**src/rtl/leaf_stream_fifo.sv**
```systemverilog
// -----------------------------------------------------------------------------
// leaf_stream_fifo
//   Elastic buffer between a user operator output stream (ap_vld/ap_ack) and a
//   leaf_interface user input port (din_leaf_user2interface / vld / ack).
//   It absorbs network back-pressure so the operator pipeline keeps running
//   while packets wait for the BFT. The handshake is the same on both sides,
//   and delivery is in order and lossless.
//
// Ports
//   clk_user     in   1               clock (single domain)
//   reset        in   1               synchronous, active-high reset
//   din          in   PAYLOAD_BITS    word from operator
//   din_vld      in   1               operator word valid
//   din_ack      out  1               buffer accepts word (from state + reset only)
//   dout         out  PAYLOAD_BITS    head word (first-word fall-through)
//   dout_vld     out  1               head word valid
//   dout_ack     in   1               consumer accepts head word
//   count        out  DEPTH_BITS+1    current occupancy, 0..DEPTH
//   almost_full  out  1               count >= ALMOST_FULL_THRESH
//   high_water   out  DEPTH_BITS+1    max occupancy since reset   (stats build)
//   xfer_count   out  32              pops since reset, wrapping  (stats build)
//
// Build option
//   LEAF_STREAM_FIFO_STATS_EN : adds the high_water / xfer_count statistics.
// -----------------------------------------------------------------------------
module leaf_stream_fifo #(
  parameter int unsigned PAYLOAD_BITS       = 32,
  parameter int unsigned DEPTH_BITS         = 4,
  parameter int unsigned ALMOST_FULL_THRESH = 12
) (
  input  logic                    clk_user,
  input  logic                    reset,
  input  logic [PAYLOAD_BITS-1:0] din,
  input  logic                    din_vld,
  output logic                    din_ack,
  output logic [PAYLOAD_BITS-1:0] dout,
  output logic                    dout_vld,
  input  logic                    dout_ack,
  output logic [DEPTH_BITS:0]     count,
`ifdef LEAF_STREAM_FIFO_STATS_EN
  output logic [DEPTH_BITS:0]     high_water,
  output logic [31:0]             xfer_count,
`endif
  output logic                    almost_full
);

  localparam int unsigned DEPTH = 2 ** DEPTH_BITS;
  localparam int unsigned CNT_W = DEPTH_BITS + 1;

  logic [PAYLOAD_BITS-1:0] mem [DEPTH];
  logic [DEPTH_BITS-1:0]   wr_ptr;
  logic [DEPTH_BITS-1:0]   rd_ptr;
  logic                    push;
  logic                    pop;

  // Handshake outputs derive from registered occupancy and reset only, so
  // there is no combinational path from din_vld back to din_ack.
  always_comb begin
    din_ack     = ~reset & (count != CNT_W'(DEPTH));
    dout_vld    = ~reset & (count != '0);
    almost_full = ~reset & (count >= CNT_W'(ALMOST_FULL_THRESH));
    dout        = mem[rd_ptr];
    push        = din_vld & din_ack;
    pop         = dout_vld & dout_ack;
  end

  // Storage: written on push, never reset so it can map to distributed RAM.
  always_ff @(posedge clk_user) begin
    if (push) begin
      mem[wr_ptr] <= din;
    end
  end

  // Pointers and occupancy; pointers wrap naturally at DEPTH.
  always_ff @(posedge clk_user) begin
    if (reset) begin
      wr_ptr <= '0;
      rd_ptr <= '0;
      count  <= '0;
    end else begin
      if (push) begin
        wr_ptr <= wr_ptr + DEPTH_BITS'(1);
      end
      if (pop) begin
        rd_ptr <= rd_ptr + DEPTH_BITS'(1);
      end
      case ({push, pop})
        2'b10:   count <= count + CNT_W'(1);
        2'b01:   count <= count - CNT_W'(1);
        default: count <= count;
      endcase
    end
  end

`ifdef LEAF_STREAM_FIFO_STATS_EN
  // High-water tracks the registered occupancy, so it lags count by one edge.
  always_ff @(posedge clk_user) begin
    if (reset) begin
      high_water <= '0;
      xfer_count <= '0;
    end else begin
      if (count > high_water) begin
        high_water <= count;
      end
      if (pop) begin
        xfer_count <= xfer_count + 32'(1);
      end
    end
  end
`endif

endmodule

```
**config.mk**
```make
export PLATFORM = ihp-sg13g2
export DESIGN_NAME = leaf_stream_fifo
export DESIGN_NICKNAME = d
export VERILOG_FILES = /design/src/rtl/leaf_stream_fifo.sv
export SDC_FILE = /design/constraint.sdc
export NUM_CORES = 1
export LEC_CHECK = 0
export BUFFER_PORTS_ARGS = -buffer_cell sg13g2_buf_2
export CORE_MARGIN = 30
export CORE_UTILIZATION = 40
export CTS_CLUSTER_SIZE = 5
export DETAILED_ROUTE_END_ITERATION = 7
export SLEW_MARGIN = 0
export SYNTH_ARGS = -nofsm -noshare
export SYNTH_HDL_FRONTEND = slang
export SYNTH_SLANG_ARGS = --single-unit
```
**constraint.sdc**
```tcl
create_clock -name clk_user -period 1.5 [get_ports clk_user]
set_clock_uncertainty 0.2 [all_clocks]
set_input_delay 0.15 -clock clk_user [delete_from_list [all_inputs] [get_ports clk_user]]
set_output_delay 0.15 -clock clk_user [all_outputs]
set_load 0.005 [all_outputs]
```
Yosys cells after proc, flatten, opt, wreduce, memory -nomap -nowiden
Memory sizes are Yosys's and may differ from the RTL's. A register that Yosys moved wholly into a read port is not among the register bits.
Index checks and enable logic that the tools add are counted.
Word-level totals
  memory bits (writable): 512
  bits of input ports: 36
  logic and storage cells: 25
  memories kept: 1
  flip-flop bits (word level): 13
Operators by class
  bitwise logic cells: 6
  add/subtract/negate cells: 4
  equality and inequality tests: 3
  muxes and demuxes: 5
  $lt $le $gt $ge: 1
  reduce and logical (&&, ||, !) cells: 2
Memory list
  mem: words 16, bits a word 32, rd ports 1, clocked after Yosys merged registers in 1, wr ports 1, line 50  | logic [PAYLOAD_BITS-1:0] mem [DEPTH];
Operators with widths (number)
  5-bit one-hot mux with 2 select lines: 1
  4-bit by 1-bit adder with 4-bit output (second input constant): 2
  4-bit two-way mux: 2
  5-bit by 1-bit adder with 5-bit output (second input constant): 1
  1-bit AND: 5
  5-bit by 4-bit >= comparator with 1-bit output (second input constant): 1
  5-bit != test (second input constant): 1
  5-bit nonzero test: 1
  5-bit by 1-bit subtractor with 5-bit output (second input constant): 1
  2-bit by 1-bit == test with 1-bit output (second input constant): 1
  2-bit == test (second input constant): 1
  1-bit two-way mux: 2
  2-bit nonzero test: 1
  1-bit inverter: 1

Longest topological paths before layout
Gate-level depths: netlist of the first run.
  depth after elaboration: 5
  mapped depth: 10
  gate-level depth less buffers: 4

Worst setup path before layout of the first run
No wires, ideal clock.
  kind: reg-to-reg
  start: register count[0]
  end: memory mem[0][10]
  cell stages (with the launch flop): 11
  path slack: 0.019 ns
  arrival: 1.161 ns
  setup time: 0.119 ns
  cell sequence: dfrbpq_1 buf_16 nor4_2 buf_8 nand2_2 buf_8 buf_16 and4_2 buf_16 buf_16 mux2_1
On the way
  word-level cells in the longest chain between the ends: 5
RTL lines
  start: declaration: line 39  | output logic [DEPTH_BITS:0] count,
  start signal: assignment: line 88  | 2'b10: count <= count + CNT_W'(1);
  start signal: assignment: line 89  | 2'b01: count <= count - CNT_W'(1);
  start signal: assignment: line 90  | default: count <= count;
  5-bit != test: line 59  | din_ack = ~reset & (count != CNT_W'(DEPTH));
  1-bit AND: line 59
  1-bit AND: line 63  | push = din_vld & din_ack;
  1-bit two-way mux: line 69  | if (push) begin
  1-bit two-way mux (not written as such): line 70  | mem[wr_ptr] <= din;
  end: declaration: line 50
No other way between the ends.

==> impl_metrics.csv, run 1 <==
group,metric,value,unit
outcome,outcome,"finished, violations left",
outcome,violations,"max-fanout violations, negative setup slack",
die,io_pins,76,
global_routing,grt_pass1_vias,16200,
sta,hold_viol,0,
sta,finalSetupViolations,65,
layout,final_common_cell,"tiehi",
place,gp_congestion,0.478,
yosys,synth_cell_types,32,
worst_setup_path,critPathCaptureType,"output pin",
detailed_routing,vias,14700,
sta,rsz0062_at_grt,"true",
layout,layout_common_cells,"529 x tiehi, 524 x dfrbpq_1, 515 x mux2_1",
yosys,synth_warnings,1,
yosys,synthCells,1586,
die,fp-row-count,89,
clocking,cts_buffers,123,
place,placed_cell_area,50100,um2
global_routing,grt-ovfl-total,0,
worst_setup_path,crit_type,"flip-flop to output pin",
clocking,cts_root_buf,"buf_16",
worst_setup_path,cp.arrival,1.46,ns
place,io_buffers,75,
sta,finalWorstSetupSlack,-0.308,ns
min_path,min_path_type,"flip-flop to flip-flop",
sta,timing.slew.headroom,90.6,%
die,core_area,113000,um2
clocking,cts.clk_slew.worst_paths,0.02,ns
clocking,tritoncts,"done",
layout,drive_gt1_share,17.5,%
global_routing,grt_usage,6.96,%
die,die_h,397,um
die,nWellTaps,0,
global_routing,antenna_found_initial,0,
layout,diodes,0,
global_routing,grt_pass1_wl,127,mm
sta,fmax,0.553,GHz
detailed_routing,wl,87.4,mm
sta,drv_fanout,1,
clocking,cts_num_sinks,529,
sta,finalCritPeriodShare,121,%
layout,post-route-util,53.2,%
worst_setup_path,reg2reg_from,"count[0]",
die,die_w,397,um
layout,multi_input_area,16300,um2
yosys,yosysSeqAreaShare,57.0,%
die,start_util,40.1,%
power,peakVddDrop,10200,uV
detailed_routing,drc,0,
worst_setup_path,worstPathMaxFanout,7,
detailed_routing,drtAntennaViolNets,0,
min_path,hold_start,"mem[12][14]",
layout,regArea,25900,um2
sta,max_slew.worst_pin.slew,0.236,ns
job,max_cap_viol_count,0,
sta,min_period,1.81,ns
worst_setup_path,startpoint_type,"flip-flop",
clocking,h-tree-depth,4,
worst_setup_path,crit_required,1.15,ns
layout,fill_cells,5641,
layout,stdcell_area,60300,um2
clocking,worstSkewPairLatency,0.35,ns
sta,slew_viol_final,0,
power,power_leakage,3.89,uW
die,dieArea,158000,um2
detailed_routing,routedWlPerCell,34.8,um
clocking,clk_path_buf_depth,3,
yosys,synth.cell_area,45500,um2
detailed_routing,drtIter0Drc,651,
detailed_routing,viasPerCell,5.87,
yosys,synth-main-ff-cell,"dfrbpq_1",
yosys,synth_area_per_cell,28.7,um2
power,p_per_area,693,nW/um2
global_routing,grt_max_degree,17,
layout,area_delta_synth_final,32.5,%
yosys,synth-seq-cells,529,
layout,final_nets,2543,
place,dp_hpwl,60.1,mm
detailed_routing,first_pass_iters,4,
-- cell type report --
cell class | instances | area share (%)
clock inverters | 1 | 0.00903
tie cells | 529 | 6.37
clock buffers | 129 | 9.71
repair buffers | 467 | 13.8
inverters | 6 | 0.0572
multi-input cells | 851 | 27.1
flip-flops and latches | 529 | 43.0
-- state kept, by name, summed over array words and instances, names as in the netlist, named ones only --
register	count
mem	512
count	5
rd_ptr	4
wr_ptr	4
-- cells in the mapped netlist, types with 2 or more instances --
library cell | n | share of area, %
dfrbpq_1 | 529 | 57
mux2_1 | 515 | 21
mux4_1 | 128 | 11
buf_1 | 95 | 1.5
a22oi_1 | 67 | 1.6
nand2_1 | 40 | 0.64
buf_8 | 33 | 1.7
buf_16 | 31 | 3.1
buf_2 | 30 | 0.60
nor2_1 | 18 | 0.29
a21oi_1 | 13 | 0.26
nand4_1 | 13 | 0.31
buf_4 | 10 | 0.32
nand3_1 | 10 | 0.20
nor2b_1 | 9 | 0.18
and2_1 | 6 | 0.12
inv_1 | 6 | 0.072
xnor2_1 | 6 | 0.19
nand2b_1 | 5 | 0.10
o21ai_1 | 4 | 0.080
nand3b_1 | 3 | 0.084
a221oi_1 | 2 | 0.064
nor2_2 | 2 | 0.048
nor3_1 | 2 | 0.040
or3_1 | 2 | 0.056
-- timing repair --
action / 4_1_cts / 5_1_grt
setup buffers: 18 / 99
pin swaps: 42 / 22
resized for setup: 65 / 186
hold endpoints to repair: 451 / 2
endpoints found under the setup margin: 51 / 471
hold buffers: 35 / 2
-- worst paths after layout --
kind | endpoint | slack (ns) | cells after the start
worst min register to register | mem[12][14] | 0.11 | 1
worst min-delay path | mem[12][14] | 0.11 | 1
worst max register to register | mem[9][28] | -0.03 | 9
worst max-delay path | dout[30] | -0.31 | 6
-- metal layers --
metal	global-route usage (%)	vias up	share of wire, %	routed length, um
Metal3	11.5	155	44	38600
Metal2	16.8	6857	54	47500
Metal1	-	7736	-	-
Metal5	0	-	0	0
Metal4	0.00790	0	1.6	1360
-- logic make-up after synthesis --
family	count (synthesis)	synth area share, %
mux	643	31.3
simple gates	116	2.25
compound gates	86	2.00
buf+inv	205	7.31
flops	529	57.0
other cells	1	0.0160
xor+xnor	6	0.191
-- power breakdown --
group	switching (uW)	internal [uW]
logic	1440	2160
clock network	5070	12400
registers	329	20400
total	6840	35000
-- through the flow --
stage               cells  hold WS [ns]  TNS (ns)  total power [uW]  worst slack [ns]
floorplan            2114        0.0933         0             23000            0.0195
global placement     2240         0.108    -0.460             24000           -0.0311
detailed placement   2240         0.109    -0.480             24100           -0.0237
CTS                  2422       0.00218     -8.51             41800            -0.305
global route         2512         0.104    -26.68             42900            -0.428
finish               2512         0.113     -7.45             41800            -0.308
-- worst max-delay path, stage by stage, from the launching register on --
cell	delay, ns
dfrbpq_2	0.23
buf_8	0.12
buf_1	0.16
mux4_1	0.28
a22oi_1	0.13
nand2_2	0.10
buf_2	0.10
Power figures use the tool's default switching activity.
==> inputs of run 2 (changes only) <==
--- a/config.mk
+++ b/config.mk
@@ -6,10 +6,11 @@
 export NUM_CORES = 1
 export LEC_CHECK = 0
 export BUFFER_PORTS_ARGS = -buffer_cell sg13g2_buf_2
-export CORE_MARGIN = 30
+export CORE_MARGIN = 20
 export CORE_UTILIZATION = 40
 export CTS_CLUSTER_SIZE = 5
 export DETAILED_ROUTE_END_ITERATION = 7
+export SETUP_SLACK_MARGIN = 0.1
 export SLEW_MARGIN = 0
 export SYNTH_ARGS = -nofsm -noshare
 export SYNTH_HDL_FRONTEND = slang
==> impl_metrics.csv, run 2 (synthesized netlist as in run 1, its figures left out) <==
group,metric,value,unit
outcome,outcome,"finished, violations left",
outcome,violations,"max-fanout violations, negative setup slack",
die,core_area,112000,um2
place,dp_hpwl,60.1,mm
clocking,cts.clk_slew.worst_paths,0.02,ns
clocking,cts_num_sinks,529,
layout,largest_reg_flops,512,
clocking,cts_root_buf,"buf_16",
layout,layout_common_cells,"529 x tiehi, 524 x dfrbpq_1, 515 x mux2_1",
place,io_buffers,75,
sta,hold_viol,0,
sta,worst_hold_slack,0.0571,ns
worst_setup_path,crit_path_frequent_cell,"buf_16",
clocking,worstSkewPairLatency,0.34,ns
global_routing,grt_max_degree,17,
layout,final_nets,2566,
sta,drv_fanout,1,
power,p_per_area,679,nW/um2
layout,fill_cells,5318,
worst_setup_path,crit_required,1.15,ns
place,gp_congestion,0.472,
detailed_routing,drc,0,
layout,regArea,25900,um2
clocking,clk_path_buf_depth,3,
die,start_util,40.6,%
global_routing,grt_pass1_wl,128,mm
worst_setup_path,crit_slowest_cell,"dfrbpq_2",
layout,final_common_cell,"tiehi",
global_routing,grt_pass1_vias,16400,
die,die_h,377,um
sta,fmax,0.562,GHz
worst_setup_path,crit_chain,"buf_16 > buf_16 > buf_16 > mux4_1 > a22oi_1 > nand2_1 > buf_2",
die,fp-row-count,88,
clocking,tritoncts,"done",
worst_setup_path,crit_family,"buffers and inverters",
clocking,h-tree-depth,4,
detailed_routing,drtAntennaViolNets,0,
detailed_routing,maxUsedRoutingLayer,"Metal4",
detailed_routing,vias,15000,
sta,min_period,1.78,ns
sta,finalSetupViolations,72,
die,die_w,377,um
global_routing,grt_usage,7.77,%
detailed_routing,drtIter0Drc,565,
layout,area_delta_synth_final,36.3,%
min_path,min_path_type,"input port to flip-flop",
worst_setup_path,critPathCaptureType,"output pin",
sta,finalWorstSetupSlack,-0.279,ns
sta,max_slew.worst_pin.slew,0.280,ns
worst_setup_path,cp_num_buf_inv,4,
detailed_routing,viasPerCell,5.90,
layout,multi_input_area,16300,um2
sta,timing.slew.headroom,88.9,%
global_routing,grt-ovfl-total,0,
detailed_routing,metal4WireLength,1.05,mm
detailed_routing,routedWlPerCell,34.2,um
layout,reg.largest.list,"mem x512, count x5",
sta,finalCritPeriodShare,119,%
power,power_leakage,3.77,uW
die,nWellTaps,0,
global_routing,antenna_found_initial,0,
layout,top_register,"mem",
worst_setup_path,worst_path_largest_cell_delay,0.23,ns
die,io_pins,76,
worst_setup_path,cp.arrival,1.43,ns
job,max_cap_viol_count,0,
worst_setup_path,startpoint_type,"flip-flop",
detailed_routing,route.metal3.wl,37.9,mm
detailed_routing,metal2Wirelength,47.9,mm
detailed_routing,first_pass_iters,5,
sta,rsz0062_at_grt,"true",
sta,slew_viol_final,0,
place,place_inst,2258,
layout,drive_gt1_share,19.1,%
power,peakVddDrop,33000,uV
worst_setup_path,crit_type,"flip-flop to output pin",
detailed_routing,wl,86.8,mm
clocking,cts_buffers,123,
die,dieArea,142000,um2
layout,diodes,0,
layout,finalNonFillerCells,2540,
worst_setup_path,worstPathMaxFanout,8,
## run 2: changes by cell type in the layout (fill, tap and decap cells not counted)
cell           change
inv_2              -1
nand2_1            -4
nand2_2            +4
buf_16            +32
dlygate4sd3_1      -2
a21oi_1            +1
inv_1              +1
buf_8             +19
a21oi_2            -1
buf_4              +3
buf_2              -9
buf_1             -15
## run 2: layout make-up
| cell class | instances | share of cell area, % |
|---|---|---|
| timing repair buffer | 490 | 16.1 |
| clock buffer | 134 | 9.50 |
| clock inverter | 1 | 0.00878 |
| inverter | 6 | 0.0527 |
| tie | 529 | 6.19 |
| sequential | 529 | 41.8 |
| multi-input combinational | 851 | 26.3 |
## run 2: per-stage QoR
step / total power, uW / setup slack [ns] / TNS, ns / util, % / area [um2]
after floorplan: 23000 / 0.0480 / 0 / - / 49400
after global routing: 43200 / -0.494 / -17.60 / 55.3 / 62000
after detailed placement: 24100 / -0.0542 / -0.315 / 45.3 / 50700
after global placement: 24100 / -0.0449 / -0.190 / 45.3 / 50700
final: 42100 / -0.279 / -8.38 / 55.3 / 62000
after CTS: 42000 / -0.347 / -9.96 / 53.1 / 59500
## run 2: repair_timing
action | in CTS | in global routing
setup buffers | 40 | 72
pin swaps | 32 | 37
hold endpoints to repair | 488 | 0
gates resized for setup | 156 | 130
hold buffers | 35 | 0
setup endpoints to repair | 426 | 494
## run 2: worst paths after layout
path	from	to	slack, ns	cells after the start
worst max-delay path	flip-flop	dout[20]	-0.28	7
worst min-delay path	reset	wr_ptr[3]	0.06	6
worst max register to register	wr_ptr[1]	mem[4][12]	-0.05	7
worst min register to register	mem[10][8]	mem[10][8]	0.11	1
## run 2: per-layer routing
metal   GRT usage [%]  vias up
Metal1              -     7794
Metal3           12.5      164
Metal5              0        -
Metal2           19.1     7038
Metal4          0.103        0
## run 2: report_power, final
| part | internal [uW] | switching (uW) | total [uW] |
|---|---|---|---|
| Combinational | 2410 | 1480 | 3890 |
| Clock | 12500 | 5060 | 17500 |
| Sequential | 20400 | 341 | 20700 |
## run 2: worst min-delay path: cells and delay by family
| kind | cells | cell delay [ns] |
|---|---|---|
| compound gates | 1 | 0.07 |
| buf+inv | 2 | 0.19 |
| simple gates | 3 | 0.13 |
==> inputs of run 3 (changes only) <==
--- a/config.mk
+++ b/config.mk
@@ -10,6 +10,7 @@
 export CORE_UTILIZATION = 40
 export CTS_CLUSTER_SIZE = 5
 export DETAILED_ROUTE_END_ITERATION = 7
+export GPL_TIMING_DRIVEN = 0
 export SETUP_SLACK_MARGIN = 0.1
 export SLEW_MARGIN = 0
 export SYNTH_ARGS = -nofsm -noshare
==> impl_metrics.csv, run 3 (synthesized netlist as in run 1, its figures left out) <==
group,metric,value,unit
detailed_routing,wl,107,mm
global_routing,grt_pass1_wl,145,mm
detailed_routing,viasPerCell,6.10,
clocking,h-tree-depth,4,
die,die_w,377,um
layout,reg.largest.list,"mem x512, count x5",
power,p_per_area,657,nW/um2
die,nWellTaps,0,
sta,finalSetupViolations,556,
layout,area_delta_synth_final,43.0,%
layout,diodes,0,
global_routing,grt-ovfl-total,0,
min_path,min_path_type,"input port to flip-flop",
clocking,cts_buffers,123,
layout,drive_gt1_share,20.6,%
sta,timing.slew.headroom,91.3,%
worst_setup_path,crit_slowest_cell,"mux4_1",
clocking,clk_path_buf_depth,3,
die,dieArea,142000,um2
die,io_pins,76,
detailed_routing,drtAntennaViolNets,0,
place,gp_congestion,0.472,
worst_setup_path,r2r_cells,14,
power,peakVddDrop,7600,uV
global_routing,grt_max_degree,17,
global_routing,grt_pass1_vias,16800,
sta,fmax,0.524,GHz
worst_setup_path,critPathCaptureType,"output pin",
clocking,tritoncts,"done",
place,dp_hpwl,72.9,mm
power,power_leakage,3.67,uW
worst_setup_path,crit_cells,8,
layout,stdcell_area,65100,um2
sta,finalCritPeriodShare,127,%
detailed_routing,routedWlPerCell,41.0,um
sta,rsz0062_at_grt,"true",
layout,largest_reg_flops,512,
detailed_routing,first_pass_iters,4,
place,io_buffers,41,
layout,top_register,"mem",
clocking,worstSkewPairLatency,0.35,ns
worst_setup_path,reg2reg_to,"mem[12][17]",
outcome,outcome,"finished, violations left",
worst_setup_path,r2r_slack,-0.32,ns
worst_setup_path,cp.arrival,1.56,ns
worst_setup_path,crit_chain,"buf_8 > buf_16 > buf_8 > buf_16 > mux4_1 > a22oi_1 > nand2_2 > buf_2",
worst_setup_path,startpoint_type,"flip-flop",
global_routing,antenna_found_initial,0,
layout,final_common_cell,"tiehi",
sta,min_period,1.91,ns
worst_setup_path,critPathCapture,"dout[2]",
global_routing,grt_usage,9.21,%
die,die_h,377,um
worst_setup_path,worstPathMaxFanout,8,
clocking,cts_root_buf,"buf_16",
die,fp-row-count,88,
layout,layout_common_cells,"529 x tiehi, 524 x dfrbpq_1, 515 x mux2_1",
detailed_routing,drc,0,
sta,max_slew.worst_pin.slew,0.218,ns
worst_setup_path,worst_path_largest_cell_delay,0.24,ns
worst_setup_path,crit_required,1.15,ns
detailed_routing,vias,15800,
worst_setup_path,cp_num_buf_inv,5,
sta,drv_fanout,1,
sta,slew_viol_final,0,
sta,finalWorstSetupSlack,-0.409,ns
layout,final_nets,2621,
place,placed_cell_area,50700,um2
die,start_util,40.6,%
worst_setup_path,crit_family,"buffers and inverters",
sta,hold_viol,0,
clocking,cts.clk_slew.worst_paths,0.02,ns
clocking,cts_num_sinks,529,
worst_setup_path,crit_type,"flip-flop to output pin",
die,core_area,112000,um2
job,max_cap_viol_count,0,
layout,post-route-util,58.0,%
outcome,violations,"max-fanout violations, negative setup slack",
worst_setup_path,reg2reg_from,"count[2]",
detailed_routing,drtIter0Drc,854,
run 3: area by class of cell:
type,count,area [um2]
Inverter,6,32.7
Multi-Input combinational cell,851,16400
Sequential cell,529,25900
Clock buffer,135,5890
Clock inverter,1,5.44
Buffer,199,4310
Tie cell,529,3840
Timing Repair Buffer,346,8690
Fill cell,5051,47000
run 3: what timing repair did:
item                       4_1_cts  5_1_grt
gates resized for setup        450      156
setup buffers                   92       49
hold endpoints to repair       265        0
setup endpoints to repair      562      563
pin swaps                       38       47
hold buffers                    37        0
run 3: worst min-delay path by stage:
stage / from / to / slack (ns) / depth (start not counted)
3_3_place_gp: mem[0][16] / mem[0][16] / 0.11 / 1
5_1_grt: reset / count[3] / -0.004 / 5
2_1_floorplan: rd_ptr[3] / flip-flop / 0.09 / 2
4_1_cts: reset / count[2] / 0.07 / 6
3_5_place_dp: mem[4][15] / mem[4][15] / 0.11 / 1
6_report: reset / count[3] / 0.03 / 5
run 3: power by group:
group,total (uW),switching [uW],internal (uW)
sequential,20700,359,20400
clock,17700,5190,12500
combinational,4350,1780,2570
run 3: layer usage:
| metal | track usage [%] | routed length (um) | up-vias | part of all wire, % |
|---|---|---|---|---|
| Metal1 | - | - | 7923 | - |
| Metal3 | 14.8 | 45700 | 288 | 43 |
| Metal2 | 22.5 | 58300 | 7608 | 55 |
| Metal4 | 0.310 | 2530 | 6 | 2.4 |
| Metal5 | 0 | 34 | - | 0.032 |
run 3: stage by stage:
step | total power, uW | TNS [ns] | hold WS, ns | std cells | setup WS (ns)
after global routing | 43700 | -168.21 | -0.00382 | 2596 | -0.520
after detailed placement | 24200 | -275.28 | 0.109 | 2282 | -1.12
final | 42800 | -133.03 | 0.0251 | 2596 | -0.409
after CTS | 42300 | -103.97 | 0.0730 | 2547 | -0.418
after global placement | 24000 | -27.77 | 0.108 | 2155 | -0.602
after floorplan | 23000 | 0 | 0.0933 | 2114 | 0.0480
run 3: tightest hold or removal path: cells and delay by family:
kind | cells | cell delay (ns)
buffers and inverters | 2 | 0.21
and+or+nand+nor | 3 | 0.17
